[src/rtl/fft4_in_loader.sv]
// Input stage of the 4-point FFT: packs complex samples into 4-lane frames
// through a two-bank ping-pong buffer and provides the constant twiddle buses.
module fft4_in_loader #(
  parameter bit LAST_CHECK = 1'b1
) (
  input  logic         clk,
  input  logic         rst,
  input  logic         s_valid,
  output logic         s_ready,
  input  logic [31:0]  s_re,
  input  logic [31:0]  s_im,
  input  logic         s_last,
  output logic         m_valid,
  input  logic         m_ready,
  output logic [127:0] A_r,
  output logic [127:0] A_i,
  output logic [63:0]  W_r,
  output logic [63:0]  W_i,
  output logic         frame_err
);

  logic [1:0][3:0][31:0] re_q, im_q;
  logic                  wbank_q, wbank_d;
  logic                  rbank_q, rbank_d;
  logic [1:0]            widx_q, widx_d;
  logic [1:0]            full_q, full_d;
  logic                  err_q, err_d;
  logic                  accept, consume;

  assign s_ready   = !full_q[wbank_q];
  assign m_valid   = full_q[rbank_q];
  assign A_r       = re_q[rbank_q];
  assign A_i       = im_q[rbank_q];
  assign frame_err = err_q;
  assign W_r       = {32'h0000_0000, 32'h3F80_0000};
  assign W_i       = {32'hBF80_0000, 32'h0000_0000};

  assign accept  = s_valid && s_ready;
  assign consume = m_valid && m_ready;

  // Fill bank and read bank never coincide while both are busy, so a commit
  // and a consume in the same cycle touch different full bits.
  always_comb begin
    wbank_d = wbank_q;
    rbank_d = rbank_q;
    widx_d  = widx_q;
    full_d  = full_q;
    err_d   = 1'b0;
    if (accept) begin
      if (LAST_CHECK && s_last && (widx_q != 2'd3)) begin
        widx_d = '0;
        err_d  = 1'b1;
      end else begin
        widx_d = widx_q + 2'd1;
        if (widx_q == 2'd3) begin
          full_d[wbank_q] = 1'b1;
          wbank_d         = ~wbank_q;
          err_d           = LAST_CHECK && !s_last;
        end
      end
    end
    if (consume) begin
      full_d[rbank_q] = 1'b0;
      rbank_d         = ~rbank_q;
    end
  end

  always_ff @(posedge clk or posedge rst) begin
    if (rst) begin
      re_q    <= '0;
      im_q    <= '0;
      wbank_q <= 1'b0;
      rbank_q <= 1'b0;
      widx_q  <= '0;
      full_q  <= '0;
      err_q   <= 1'b0;
    end else begin
      if (accept) begin
        re_q[wbank_q][widx_q] <= s_re;
        im_q[wbank_q][widx_q] <= s_im;
      end
      wbank_q <= wbank_d;
      rbank_q <= rbank_d;
      widx_q  <= widx_d;
      full_q  <= full_d;
      err_q   <= err_d;
    end
  end

endmodule

[config.mk]
export PLATFORM = asap7
export DESIGN_NAME = fft4_in_loader
export DESIGN_NICKNAME = d
export VERILOG_FILES = /design/src/rtl/fft4_in_loader.sv
export SDC_FILE = /design/constraint.sdc
export NUM_CORES = 1
export LEC_CHECK = 0
export BUFFER_PORTS_ARGS = -buffer_cell BUFx4_ASAP7_75t_R
export CORE_ASPECT_RATIO = 1.25
export CORE_MARGIN = 1
export CORE_UTILIZATION = 31
export CORNER = WC
export DETAILED_ROUTE_END_ITERATION = 8
export PLACE_DENSITY_LB_ADDON = 0.2
export SYNTH_ARGS = -nofsm -noshare
export SYNTH_HDL_FRONTEND = slang
export SYNTH_SLANG_ARGS = --single-unit
[constraint.sdc]
# times in ps, capacitances in fF
create_clock -name clk -period 4530 [get_ports clk]
set_input_delay 0 -clock clk [delete_from_list [all_inputs] [get_ports clk]]
set_output_delay 0 -clock clk [all_outputs]
set_load 1 [all_outputs]
Yosys cells after proc, flatten, opt, wreduce, memory -nomap -nowiden
Index checks and enable logic that the tools add are counted.

storage, ports and cells
  bits in registers = 519
  input bits = 69
  output and inout port bits = 387
  word-level logic and storage cells = 71

operators by class
  add/subtract/negate cells = 1
  order comparisons = 6
  equal/unequal tests = 2
  multiplexer cells = 26
  bitwise gates (word level) = 6
  reduce and logical (&&, ||, !) cells = 9

operators by type and width
  operator             number
  $mux 128             5
  $bwmux 256           2
  $demux 128 s1        1
  $demux 32 s2         1
  $mux 32              1
  $mux 2               5
  $mux 1               9
  $logic_and 1x1->1    6
  $lt 1x2->1 const B   2
  $lt 2x3->1 const B   1
  $not 1->1            3
  $reduce_and 3->1     1
  $add 2x1->2 const B  1
  $and 2x2->2          1
  $demux 1 s1          2
  $eq 2x2->1 const B   1
  $ge 1x1->1 const B   2
  $ge 2x1->1 const B   1
  $logic_not 1->1      2
  $ne 2x2->1 const B   1
  $not 2->2            1
  $or 2x2->2           1

Logic depth before layout (Yosys ltp)
Gate-level depths: netlist of the first run.

  word-level depth = 10
  mapped depth = 8
  gate-level depth less buffers = 4

Worst setup path before layout of the first run
No wires, ideal clock.

  kind = reg-to-reg
  from = register full_q[0]
  to = register im_q[125] in the netlist's numbering
  data arrival time = 366.6 ps
  data required time = 4496.0 ps
  slack = 4129.4 ps
  stages on the path, launching flop included = 8
  cell sequence = DFFASRHQNx1 -> INVx1 -> OR5x1 -> BUFx3 -> BUFx12f -> BUFx12f -> NAND2x1 -> OA21x2

between the ends
  longest elaborated chain between the ends = 4

ends and longest elaborated chain
  item                                        RTL line  source
  from (decl)                                 26        logic [1:0] full_q, full_d;
  from (signal assigned)                      85        full_q <= full_d;
  $mux 1 (not written as such) (2 in series)  30        assign s_ready = !full_q[wbank_q];
  $logic_not 1->1                             30
  $logic_and 1x1->1                           38        assign accept = s_valid && s_ready;
  to (signal, indexed assignment)             80        im_q[wbank_q][widx_q] <= s_im;
  to (decl)                                   22        logic [1:0][3:0][31:0] re_q, im_q;

Every way passes these cells. The select of a mux whose other input is x is not followed.
A chain may end at the register's enable or synchronous reset.

Final worst setup path of the first run
  from = register rbank_q
  to = output port A_i[38]

between the ends
  longest elaborated chain between the ends = 2

ends and longest elaborated chain
  item                                          RTL line  source
  from (decl)                                   24        logic rbank_q, rbank_d;
  from (signal assigned)                        83        rbank_q <= rbank_d;
  $mux 128 (not written as such) (2 in series)  33        assign A_i = im_q[rbank_q];
  to (decl)                                     16        output logic [127:0] A_i,

Every way passes these cells. The select of a mux whose other input is x is not followed.

==> results of run 1 <==
==> path summary, 6_finish.rpt <==
kind / start / endpoint
worst min register to register: re_q[155]$_DFFE_PP0P_ / re_q[155]$_DFFE_PP0P_
min in group asynchronous: rst / im_q[5]$_DFFE_PP0P_
worst min-delay path: s_re[16] / re_q[144]$_DFFE_PP0P_
max in group asynchronous: rst / re_q[202]$_DFFE_PP0P_
worst max-delay path: rbank_q$_DFFE_PP0P_ / A_i[38]
worst max register to register: widx_q[0]$_DFFE_PP0P_ / re_q[21]$_DFFE_PP0P_
==> flip-flops by register name, summed over array words and instances, names as in the netlist <==
name / flops
frame_err: 1
full_q: 2
im_q: 256
rbank_q: 1
re_q: 256
wbank_q: 1
widx_q: 2
==> power groups by stage <==
stage / sequential, mW / combinational [mW] / clock [mW]
after floorplan: 0.229 / 0.208 / 0
after global routing: 0.230 / 0.312 / 0.0858
final: 0.227 / 0.295 / 0.0811
after CTS: 0.227 / 0.298 / 0.0826
after global placement: 0.229 / 0.285 / 0
after detailed placement: 0.229 / 0.285 / 0
==> worst max-delay path: cells and delay by family (launching register included) <==
family / cells / cell delay [ps]
AO/OA/AOI/OAI: 1 / 35
AND/OR/NAND/NOR: 1 / 32
flip-flops: 1 / 133
buffers and inverters: 4 / 459
==> through the flow <==
stage	instance area (um^2)	utilization [%]	power, mW	cells	worst slack, ps
finish	471.3	38.37	0.6023	4129	3618
CTS	471.3	38.37	0.6078	4129	3643
global placement	433.5	35.29	0.5141	3727	3819
global route	471.3	38.37	0.6282	4129	3576
floorplan	411.3	-	0.4367	3303	1979
detailed placement	433.5	35.29	0.5141	3727	3813
==> timing repair <==
action / in CTS / in global routing
setup buffers: 0 / 0
endpoints found under the hold margin: 576 / 0
hold buffers: 346 / 0
==> layer usage <==
metal | vias to the layer above | GRT usage [%]
M1 | 9748 | -
M2 | 15375 | 20.15
M3 | 1220 | 14.99
M4 | 210 | 2.227
M5 | 0 | 1.232
M6 | 0 | 0
M7 | - | 0
==> cells in the mapped netlist <==
library cell	n	area share (%)
AND2x2	2	0.046
AND3x1	1	0.023
AND4x1	1	0.027
AO21x1	3	0.069
AOI21x1	2	0.061
BUFx12f	5	0.34
BUFx2	216	4.1
BUFx3	48	1.1
BUFx4f	10	0.30
BUFx6f	24	0.91
DFFASRHQNx1	519	51
INVx1	265	3.0
INVx2	2	0.030
NAND2x1	709	16
OA211x2	1	0.030
OA21x2	770	21
OAI21x1	2	0.061
OAI22x1	1	0.038
OR2x2	64	1.5
OR3x1	5	0.11
OR4x1	4	0.11
OR5x1	2	0.061
TIEHIx1	1	0.011
TIELOx1	1	0.011
==> area by class of cell <==
| type | instances | area, um^2 | area share (%) |
|---|---|---|---|
| Timing Repair Buffer | 710 | 62.77 | 13.32 |
| Tie cell | 647 | 28.30 | 6.004 |
| Tap cell | 363 | 10.59 | 2.246 |
| Inverter | 267 | 11.78 | 2.499 |
| Sequential cell | 519 | 196.7 | 41.74 |
| Clock buffer | 40 | 10.86 | 2.305 |
| Clock inverter | 16 | 1.648 | 0.3496 |
| Multi-Input combinational cell | 1567 | 148.6 | 31.54 |
==> cells by family after synthesis <==
family / Yosys count
and+or+nand+nor: 788
AOI/OAI and AO/OA: 779
buffers and inverters: 570
DFF: 519
other: 2
==> key figures, run 1 <==
Run status
  – Status: finished clean

Floorplan
  – Die outline height: 41.30 um
  – Die Width: 33.44 um
  – Die ar.: 0.001381 mm^2
  – Initial Util: 31.19%
  – Core area: 0.001228 mm^2
  – I/O pin cnt: 456
  – Row count: 145

Clocking
  – Total clock sinks: 519
  – Clock root buffer: BUFx8
  – Worst-path clk slew: 30 ps
  – CTS tree: done
  – Longest Clk Path Bufs: 3
  – CTS HTree Levels: 1
  – Clock Latency Late Sink: 153 ps
  – Total CTS buffers: 30

Min path
  – Worst Hold Depth: 6
  – Worst Hold Class: input pin to flop

Setup path
  – Crit. End Element: output pin
  – Crit path kind: flop to output pin
  – CP max FO: 76
  – Critical Path Max Stage Delay: 157 ps
  – Reg2reg setup slack: 3795 ps
  – R2R depth: 6
  – CP Cell Sequence: BUFx5 -> BUFx5 -> BUFx5 -> NAND2x1 -> OA21x2 -> BUFx4
  – Crit path DAT: 912 ps
  – Nature of the critical path startpoint: flop
  – Slowest cell on crit path: BUFx5
  – Cell mode on critical path: BUFx5
  – CP Data Required Time: 4530 ps

STA
  – Hold WS: 10.47 ps
  – Worst-Margin Slew: 271.8 ps
  – Worst slew margin: 15.07%
  – Tcrit/Tclk final: 20.13%
  – FMAX: 1097 MHz
  – Crit path time final: 911.7 ps
  – Final Hold Viols: 0
  – Final setup violating endpoints: 0
  – Pins Over Slew Limit: 0
  – Setup_tns: 0 ps
  – RSZ-0062 raised after global routing: false
  – Skew final: 17.52 ps

Synthesis
  – Simple-Gate Fraction of Synth Area: 18.03%
  – Combinational family with the most area after synthesis: compound AO/OA/AOI/OAI gates
  – Xor and xnor fraction of the mapped netlist area: 0%
  – Seq/Total Area, Yosys: 51.35%
  – Compound-Gate Fraction of Synth Area: 20.77%
  – Cells after Synth: 2,658
  – Synth cell types: 24
  – Adder-Cell Fraction of Synth Area: 0%
  – Synthesis-stage register bit count: 519
  – Syn_area_per_cell: 0.1441 um^2
  – Syn. warnings: 1
  – Post-Syn Area: 383.1 um^2

Routing
  – DRC Markers: 0
  – DRT Pass-1 Iters: 4
  – Number of vias per cell: 6.431
  – Wire per inst: 2.239 um
  – M3 wire len: 4.233 mm
  – M4 routed WL: 849 um
  – DR vias: 26.55k
  – DR iter-0 viols: 369
  – WL M2: 3.964 mm
  – Final wirelength: 9.243 mm
  – Max layer used: M5
  – DRT antenna net count: 0

Power and ir drop
  – Clock Power Share: 13.5%
  – Sw Ratio: 32.04%
  – Sw Pwr: 0.1930 mW
  – Leakage dissipation: 4365 nW
  – Logic pwr share: 48.9%
  – Cell Int Power: 0.4050 mW
  – Peak VDD IR: 0.3974 mV
  – Flop pwr share: 37.6%
  – Power per cell area: 1278 mW/mm^2

GRT
  – Tot GR Track Use: 7.850%
  – Largest net degree at the start of global routing: 87
  – Residual overflow from global routing: 0
  – Vias in the first global route: 23.91k
  – First-pass GRT wire length: 13.86 mm

Cells and area
  – Fill cell count: 6,196
  – Most frequent cells in the layout: OA21x2 (770), NAND2x1 (709), TIEHIx1 (534)
  – Commonest non-fill, non-tap cell in the layout: OA21x2
  – Nets@finish: 3,811
  – Share of cells above drive strength 1: 42.64%
  – Area Growth Syn to Fin: 23.03%
  – Diodes inserted: 0

Job
  – Max-cap violations: 0

Placed design
  – Port bufs: 327
  – Placer Congestion: 0.5377
  – Detail Placement HPWL: 5.907 mm
Power figures use the tool's default switching activity.
==> run 2, diff against run 1 <==
- clock period: 4530 -> 850 ps (I/O delays scaled with it)
==> run 2 against run 1 <==
  * Largest cell class unchanged
  * First-iteration DRC count is 9.2% higher
  * Total power grew to 5.3 times the previous value
  * Count of clock-buffer cells in the layout is 8 higher
==> key figures, run 2 (synthesis results as in run 1) <==
Run status
  – Status: finished clean

Setup path
  – Crit path DAT: 641 ps (-271 ps)
  – CP max FO: 82 (+7.9%)
  – Crit path kind: flop to output pin
  – Crit. End Element: output pin
  – CP Data Required Time: 850 ps (-3680 ps)
  – Nature of the critical path startpoint: flop

STA
  – Hold WS: 14.54 ps (+4.069 ps)
  – Worst-Margin Slew: 289.2 ps (+17.43 ps)
  – RSZ-0062 raised after global routing: false
  – Final worst slack: 209.5 ps (-3409 ps)
  – FMAX: 1561 MHz
  – Setup_tns: 0 ps (unchanged)
  – Skew final: 16.14 ps (-1.382 ps)
  – Worst slew margin: 9.619% (-5.4 points)
  – Tcrit/Tclk final: 75.36%
  – Final Hold Viols: 0 (unchanged)
  – Final setup violating endpoints: 0 (unchanged)
  – Pins Over Slew Limit: 0 (unchanged)
  – Crit path time final: 640.5 ps

Cells and area
  – Nets@finish: 3,826 (+0.39%)
  – Design Area, Final: 473.0 um^2 (+0.35%)
  – Most frequent cells in the layout: OA21x2 (770), NAND2x1 (709), TIEHIx1 (534)
  – Core Util, Final: 38.51% (+0.13 points)
  – Biggest registers after layout: im_q (256), re_q (256)
  – Area Growth Syn to Fin: 23.45%
  – Diodes inserted: 0 (unchanged)
  – Fill cell count: 6,129 (-1.1%)
  – Share of cells above drive strength 1: 42.87% (+0.23 points)
  – Commonest non-fill, non-tap cell in the layout: OA21x2
  – Final Non-Filler Cells: 4,144 (+0.36%)

Clocking
  – Longest Clk Path Bufs: 3 (unchanged)
  – Clock Latency Late Sink: 151 ps (-2 ps)
  – CTS HTree Levels: 1 (unchanged)
  – Total clock sinks: 519 (unchanged)
  – Hold-fix buffers, CTS: 344 (-0.58%)
  – Clock root buffer: BUFx8
  – Total CTS buffers: 30 (unchanged)
  – Worst-path clk slew: 28 ps (-2 ps)
  – CTS tree: done
  – Setup bufs post-CTS: 0 (unchanged)

GRT
  – First-pass GRT wire length: 13.75 mm (-0.75%)
  – Largest net degree at the start of global routing: 83 (-4.6%)
  – Vias in the first global route: 23.85k (-0.24%)
  – Residual overflow from global routing: 0 (unchanged)
  – Tot GR Track Use: 7.759% (-0.091 points)

Placed design
  – Placed Cells: 3,744 (+0.46%)
  – Cell Area, Placed: 434.9 um^2 (+0.32%)
  – Post-Place Worst Slack: 305.7 ps (-3507 ps)
  – Placer Congestion: 0.5283 (-1.7%)
  – Port bufs: 327 (unchanged)
  – Detail Placement HPWL: 5.916 mm (+0.15%)

Floorplan
  – Core area: 0.001228 mm^2 (unchanged)
  – Initial Util: 31.19% (unchanged)
  – I/O pin cnt: 456 (unchanged)
  – Row count: 145 (unchanged)
  – Die Width: 33.44 um (unchanged)
  – Die ar.: 0.001381 mm^2 (unchanged)
  – Die outline height: 41.30 um (unchanged)

Job
  – Max-cap violations: 0 (unchanged)

Power and ir drop
  – Cell Int Power: 2.178 mW (+440%)
  – Leakage dissipation: 4397 nW (+0.73%)
  – Peak VDD IR: 2.113 mV (+430%)
  – Clock Power Share: 13.7% (+0.2 points)
  – Sw Pwr: 1.024 mW (+430%)
  – Logic pwr share: 48.9% (about the same)
  – Power per cell area: 6780 mW/mm^2 (+430%)
  – Sw Ratio: 31.95% (-0.094 points)
  – Total power: 3.207 mW (+430%)
  – Flop pwr share: 37.4% (-0.2 points)

Routing
  – Final wirelength: 9.146 mm (-1.0%)
  – Number of vias per cell: 6.404 (-0.42%)
  – WL M2: 4.007 mm (+1.1%)
  – DR vias: 26.54k (-0.056%)
  – M3 wire len: 4.120 mm (-2.7%)
  – DRT antenna net count: 0 (unchanged)
  – DRC Markers: 0 (unchanged)
  – DRT Pass-1 Iters: 4 (unchanged)
  – DR iter-0 viols: 403 (+9.2%)
  – Wire per inst: 2.207 um (-1.4%)
  – M4 routed WL: 818 um (-3.7%)

Min path
  – Worst Hold Class: input pin to flop
-- run 2: changes by cell type in the layout (fill, tap and decap cells not counted), sizes merged --
cell,delta
INV,-8
BUF,+23
-- run 2: cell type report --
cell class,instances,area [um^2],share of cell area (%)
clock buffer,48,12.03,2.543
clock inverter,8,0.8748,0.1850
inverter,267,11.88,2.512
multi-input combinational,1567,148.6,31.43
sequential,519,196.7,41.60
tap,363,10.59,2.238
tie,647,28.30,5.984
timing repair buffer,725,63.90,13.51
-- run 2: power groups by stage --
stage	logic (mW)	registers, mW	clock network, mW
floorplan	1.10	1.19	0
global placement	1.52	1.21	0
detailed placement	1.52	1.21	0
CTS	1.59	1.20	0.450
global route	1.66	1.22	0.467
finish	1.57	1.20	0.439
-- run 2: path summary, 6_finish.rpt --
| check | from | endpoint | slack (ps) | depth (start not counted) |
|---|---|---|---|---|
| max in group asynchronous | rst | re_q[128]$_DFFE_PP0P_ | 713 | 6 |
| min in group asynchronous | rst | im_q[6]$_DFFE_PP0P_ | 19 | 6 |
| hold reg to reg | im_q[218]$_DFFE_PP0P_ | im_q[218]$_DFFE_PP0P_ | 102 | 2 |
| hold / removal | s_im[19] | im_q[83]$_DFFE_PP0P_ | 15 | 6 |
| setup reg to reg | widx_q[0]$_DFFE_PP0P_ | im_q[133]$_DFFE_PP0P_ | 265 | 5 |
| setup / recovery | rbank_q$_DFFE_PP0P_ | A_r[122] | 209 | 3 |
-- run 2: per-layer routing --
metal  GRT usage, %  vias up  part of all wire (%)
M7                0        -                     0
M6                0        0                     0
M5            1.250        2                   2.2
M4            1.974      210                   8.9
M3            14.57     1211                    45
M2            20.41    15337                    44
M1                -     9778                     -
-- run 2: worst max-delay path, cell delays in order (launching register included) --
cell	delay, ps
DFFASRHQNx1	171
BUFx5	140
OA21x2	83
BUFx4	39
==> run 3, diff against run 2 <==
- clock period: 850 -> 602 ps (I/O delays scaled with it)
==> run 3 against run 2 <==
  * Total power up 42%
  * Register-to-register slack lost 170 ps
  * Critical path type unchanged
  * Non-clock buffer count rose by 18
  * Critical path depth is 2 higher
  * Count of clock-buffer cells in the layout up 1
  * Sequential share of layout area down 0.30 points
  * Largest cell class unchanged
  * Combinational power is 41% higher
  * Core utilization grew 0.28 points
  * Worst setup slack worse by 170 ps
  * Sequential power is 41% higher
==> key figures, run 3 (synthesis results as in run 1) <==
Run status
  – Status: finished clean

Setup path
  – CP Cell Sequence: BUFx6f -> BUFx6f -> NAND2x1 -> OA21x2 -> BUFx4
  – Nature of the critical path startpoint: flop
  – CP max FO: 70 (-15%)
  – Critical Path Max Stage Delay: 93 ps (-78 ps)
  – Cell mode on critical path: BUFx6f
  – R2R depth: 7 (+2)
  – Crit. End Element: output pin
  – Slowest cell on crit path: DFFASRHQNx1
  – CP Data Required Time: 602 ps (-248 ps)
  – FF-to-FF End: re_q[51]$_DFFE_PP0P_
  – Reg2reg setup slack: 94 ps (-171 ps)
  – Crit path kind: flop to output pin
  – Crit path DAT: 562 ps (-79 ps)
  – Reg2Reg Launch Point: widx_q[1]$_DFFE_PP0P_

Routing
  – DR vias: 26.42k (-0.46%)
  – Wire per inst: 2.224 um (+0.76%)
  – DR iter-0 viols: 368 (-8.7%)
  – DRT Pass-1 Iters: 4 (unchanged)
  – WL M2: 4.003 mm (about the same)
  – DRC Markers: 0 (unchanged)
  – M4 routed WL: 773 um (-5.5%)
  – M3 wire len: 4.253 mm (+3.2%)
  – Final wirelength: 9.258 mm (+1.2%)
  – DRT antenna net count: 0 (unchanged)
  – Number of vias per cell: 6.345 (-0.92%)

STA
  – RSZ-0062 raised after global routing: false
  – Worst slew margin: 21.14% (+12 points)
  – Pins Over Slew Limit: 0 (unchanged)
  – Final setup violating endpoints: 0 (unchanged)
  – Final Hold Viols: 0 (unchanged)
  – Tcrit/Tclk final: 93.35%
  – Worst-Margin Slew: 252.3 ps (-36.88 ps)
  – Crit path time final: 562.0 ps
  – Skew final: 18.67 ps (+2.525 ps)
  – Setup_tns: 0 ps (unchanged)
  – FMAX: 1779 MHz
  – Hold WS: 13.68 ps (-0.8569 ps)

Min path
  – Hold Path Origin: s_im[2]
  – Worst Hold Class: input pin to flop
  – Hold endpoint: im_q[2]$_DFFE_PP0P_
  – Worst Hold Depth: 6 (unchanged)

Job
  – Max-cap violations: 0 (unchanged)

Floorplan
  – Row count: 145 (unchanged)
  – Core area: 0.001228 mm^2 (unchanged)
  – I/O pin cnt: 456 (unchanged)
  – Initial Util: 31.19% (unchanged)
  – Die outline height: 41.30 um (unchanged)
  – Die Width: 33.44 um (unchanged)
  – Die ar.: 0.001381 mm^2 (unchanged)

GRT
  – Tot GR Track Use: 7.852% (+0.093 points)
  – Residual overflow from global routing: 0 (unchanged)
  – First-pass GRT wire length: 13.88 mm (+0.97%)
  – Largest net degree at the start of global routing: 87 (+4.8%)
  – Vias in the first global route: 23.67k (-0.73%)

Power and ir drop
  – Leakage dissipation: 4487 nW (+2.0%)
  – Power per cell area: 9558 mW/mm^2 (+41%)
  – Total power: 4.554 mW (+42%)
  – Peak VDD IR: 3.006 mV (+42%)

Cells and area
  – Commonest non-fill, non-tap cell in the layout: OA21x2
  – Biggest registers after layout: im_q (256), re_q (256)
  – Diodes inserted: 0 (unchanged)
  – Area Growth Syn to Fin: 24.36%
  – Final Non-Filler Cells: 4,163 (+0.46%)
  – Nets@finish: 3,845 (+0.50%)
  – Fill cell count: 6,191 (+1.0%)
  – Most frequent cells in the layout: OA21x2 (770), NAND2x1 (708), TIEHIx1 (534)
  – Share of cells above drive strength 1: 43.18% (+0.31 points)
  – Core Util, Final: 38.79% (+0.28 points)

Clocking
  – Worst-path clk slew: 26 ps (about the same)
  – CTS tree: done
  – Clock root buffer: BUFx8
  – CTS HTree Levels: 1 (unchanged)
  – Total clock sinks: 519 (unchanged)
  – Clock Latency Late Sink: 153 ps (+2 ps)
  – Longest Clk Path Bufs: 3 (unchanged)
  – Total CTS buffers: 31 (+3.3%)

Placed design
  – Port bufs: 327 (unchanged)
  – Placed Cells: 3,762 (+0.48%)
  – Placer Congestion: 0.5394 (+2.1%)
  – Detail Placement HPWL: 6.066 mm (+2.5%)
==> run 3: changes by cell type in the layout (fill, tap and decap cells not counted), moves of 2 or more <==
cell | previous run | this run
INVx6 | 0 | 2
BUFx5 | 20 | 17
BUFx2 | 371 | 373
BUFx3 | 7 | 4
BUFx10 | 9 | 7
BUFx6f | 6 | 22
INVx3 | 6 | 1
BUFx8 | 5 | 14
==> run 3: power by group <==
| part | internal [mW] | leakage, nW | switching, mW | total (mW) |
|---|---|---|---|---|
| clock | 0.356 | 286 | 0.294 | 0.650 |
| combinational | 1.33 | 2800 | 0.878 | 2.22 |
| sequential | 1.41 | 1400 | 0.275 | 1.69 |
==> run 3: worst max-delay path by stage <==
stage,from,endpoint,slack [ps],cells after the start
after floorplan,rst,frame_err$_DFF_PP0_,110,1
after global placement,widx_q[1]$_DFFE_PP0P_,re_q[224]$_DFFE_PP0P_,134,4
after detailed placement,widx_q[1]$_DFFE_PP0P_,im_q[254]$_DFFE_PP0P_,133,4
after CTS,rbank_q$_DFFE_PP0P_,A_r[111],45,5
after global routing,rbank_q$_DFFE_PP0P_,A_i[44],0.4,5
final,rbank_q$_DFFE_PP0P_,A_i[42],40,5
==> run 3: layout make-up <==
class,count,area (um^2),share of cell area [%]
multi-input combinational,1567,148.7,31.21
tap,363,10.59,2.222
clock inverter,8,1.050,0.2203
clock buffer,49,12.76,2.678
timing repair buffer,743,66.21,13.90
tie,647,28.30,5.940
sequential,519,196.7,41.29
inverter,267,12.10,2.540
==> run 3: critical path: cells and delay by family, from the launching register on <==
kind | cells | cell delay, ps
flip-flops | 1 | 93
AO/OA/AOI/OAI | 1 | 44
buffers and inverters | 3 | 152
AND/OR/NAND/NOR | 1 | 54
==> run 3: through the flow <==
stage | setup slack (ps) | instance area, um^2
finish | 40.03 | 476.4
global route | 0.4484 | 476.4
CTS | 44.98 | 476.4
detailed placement | 133.0 | 437.4
global placement | 134.1 | 437.4
floorplan | 110.4 | 411.4
==> run 3: per-layer routing <==
metal / track usage (%) / share of wire [%]
M7: 0 / 0
M5: 1.375 / 2.5
M4: 2.074 / 8.3
M2: 20.01 / 43
M3: 15.12 / 46
M6: 0 / 0
==> run 3: timing repair <==
| action | 4_1_cts | 5_1_grt |
|---|---|---|
| hold buffers | 344 | 0 |
| setup endpoints to repair | 0 | 1 |
| setup buffers | 0 | 0 |
| endpoints found under the hold margin | 941 | 0 |
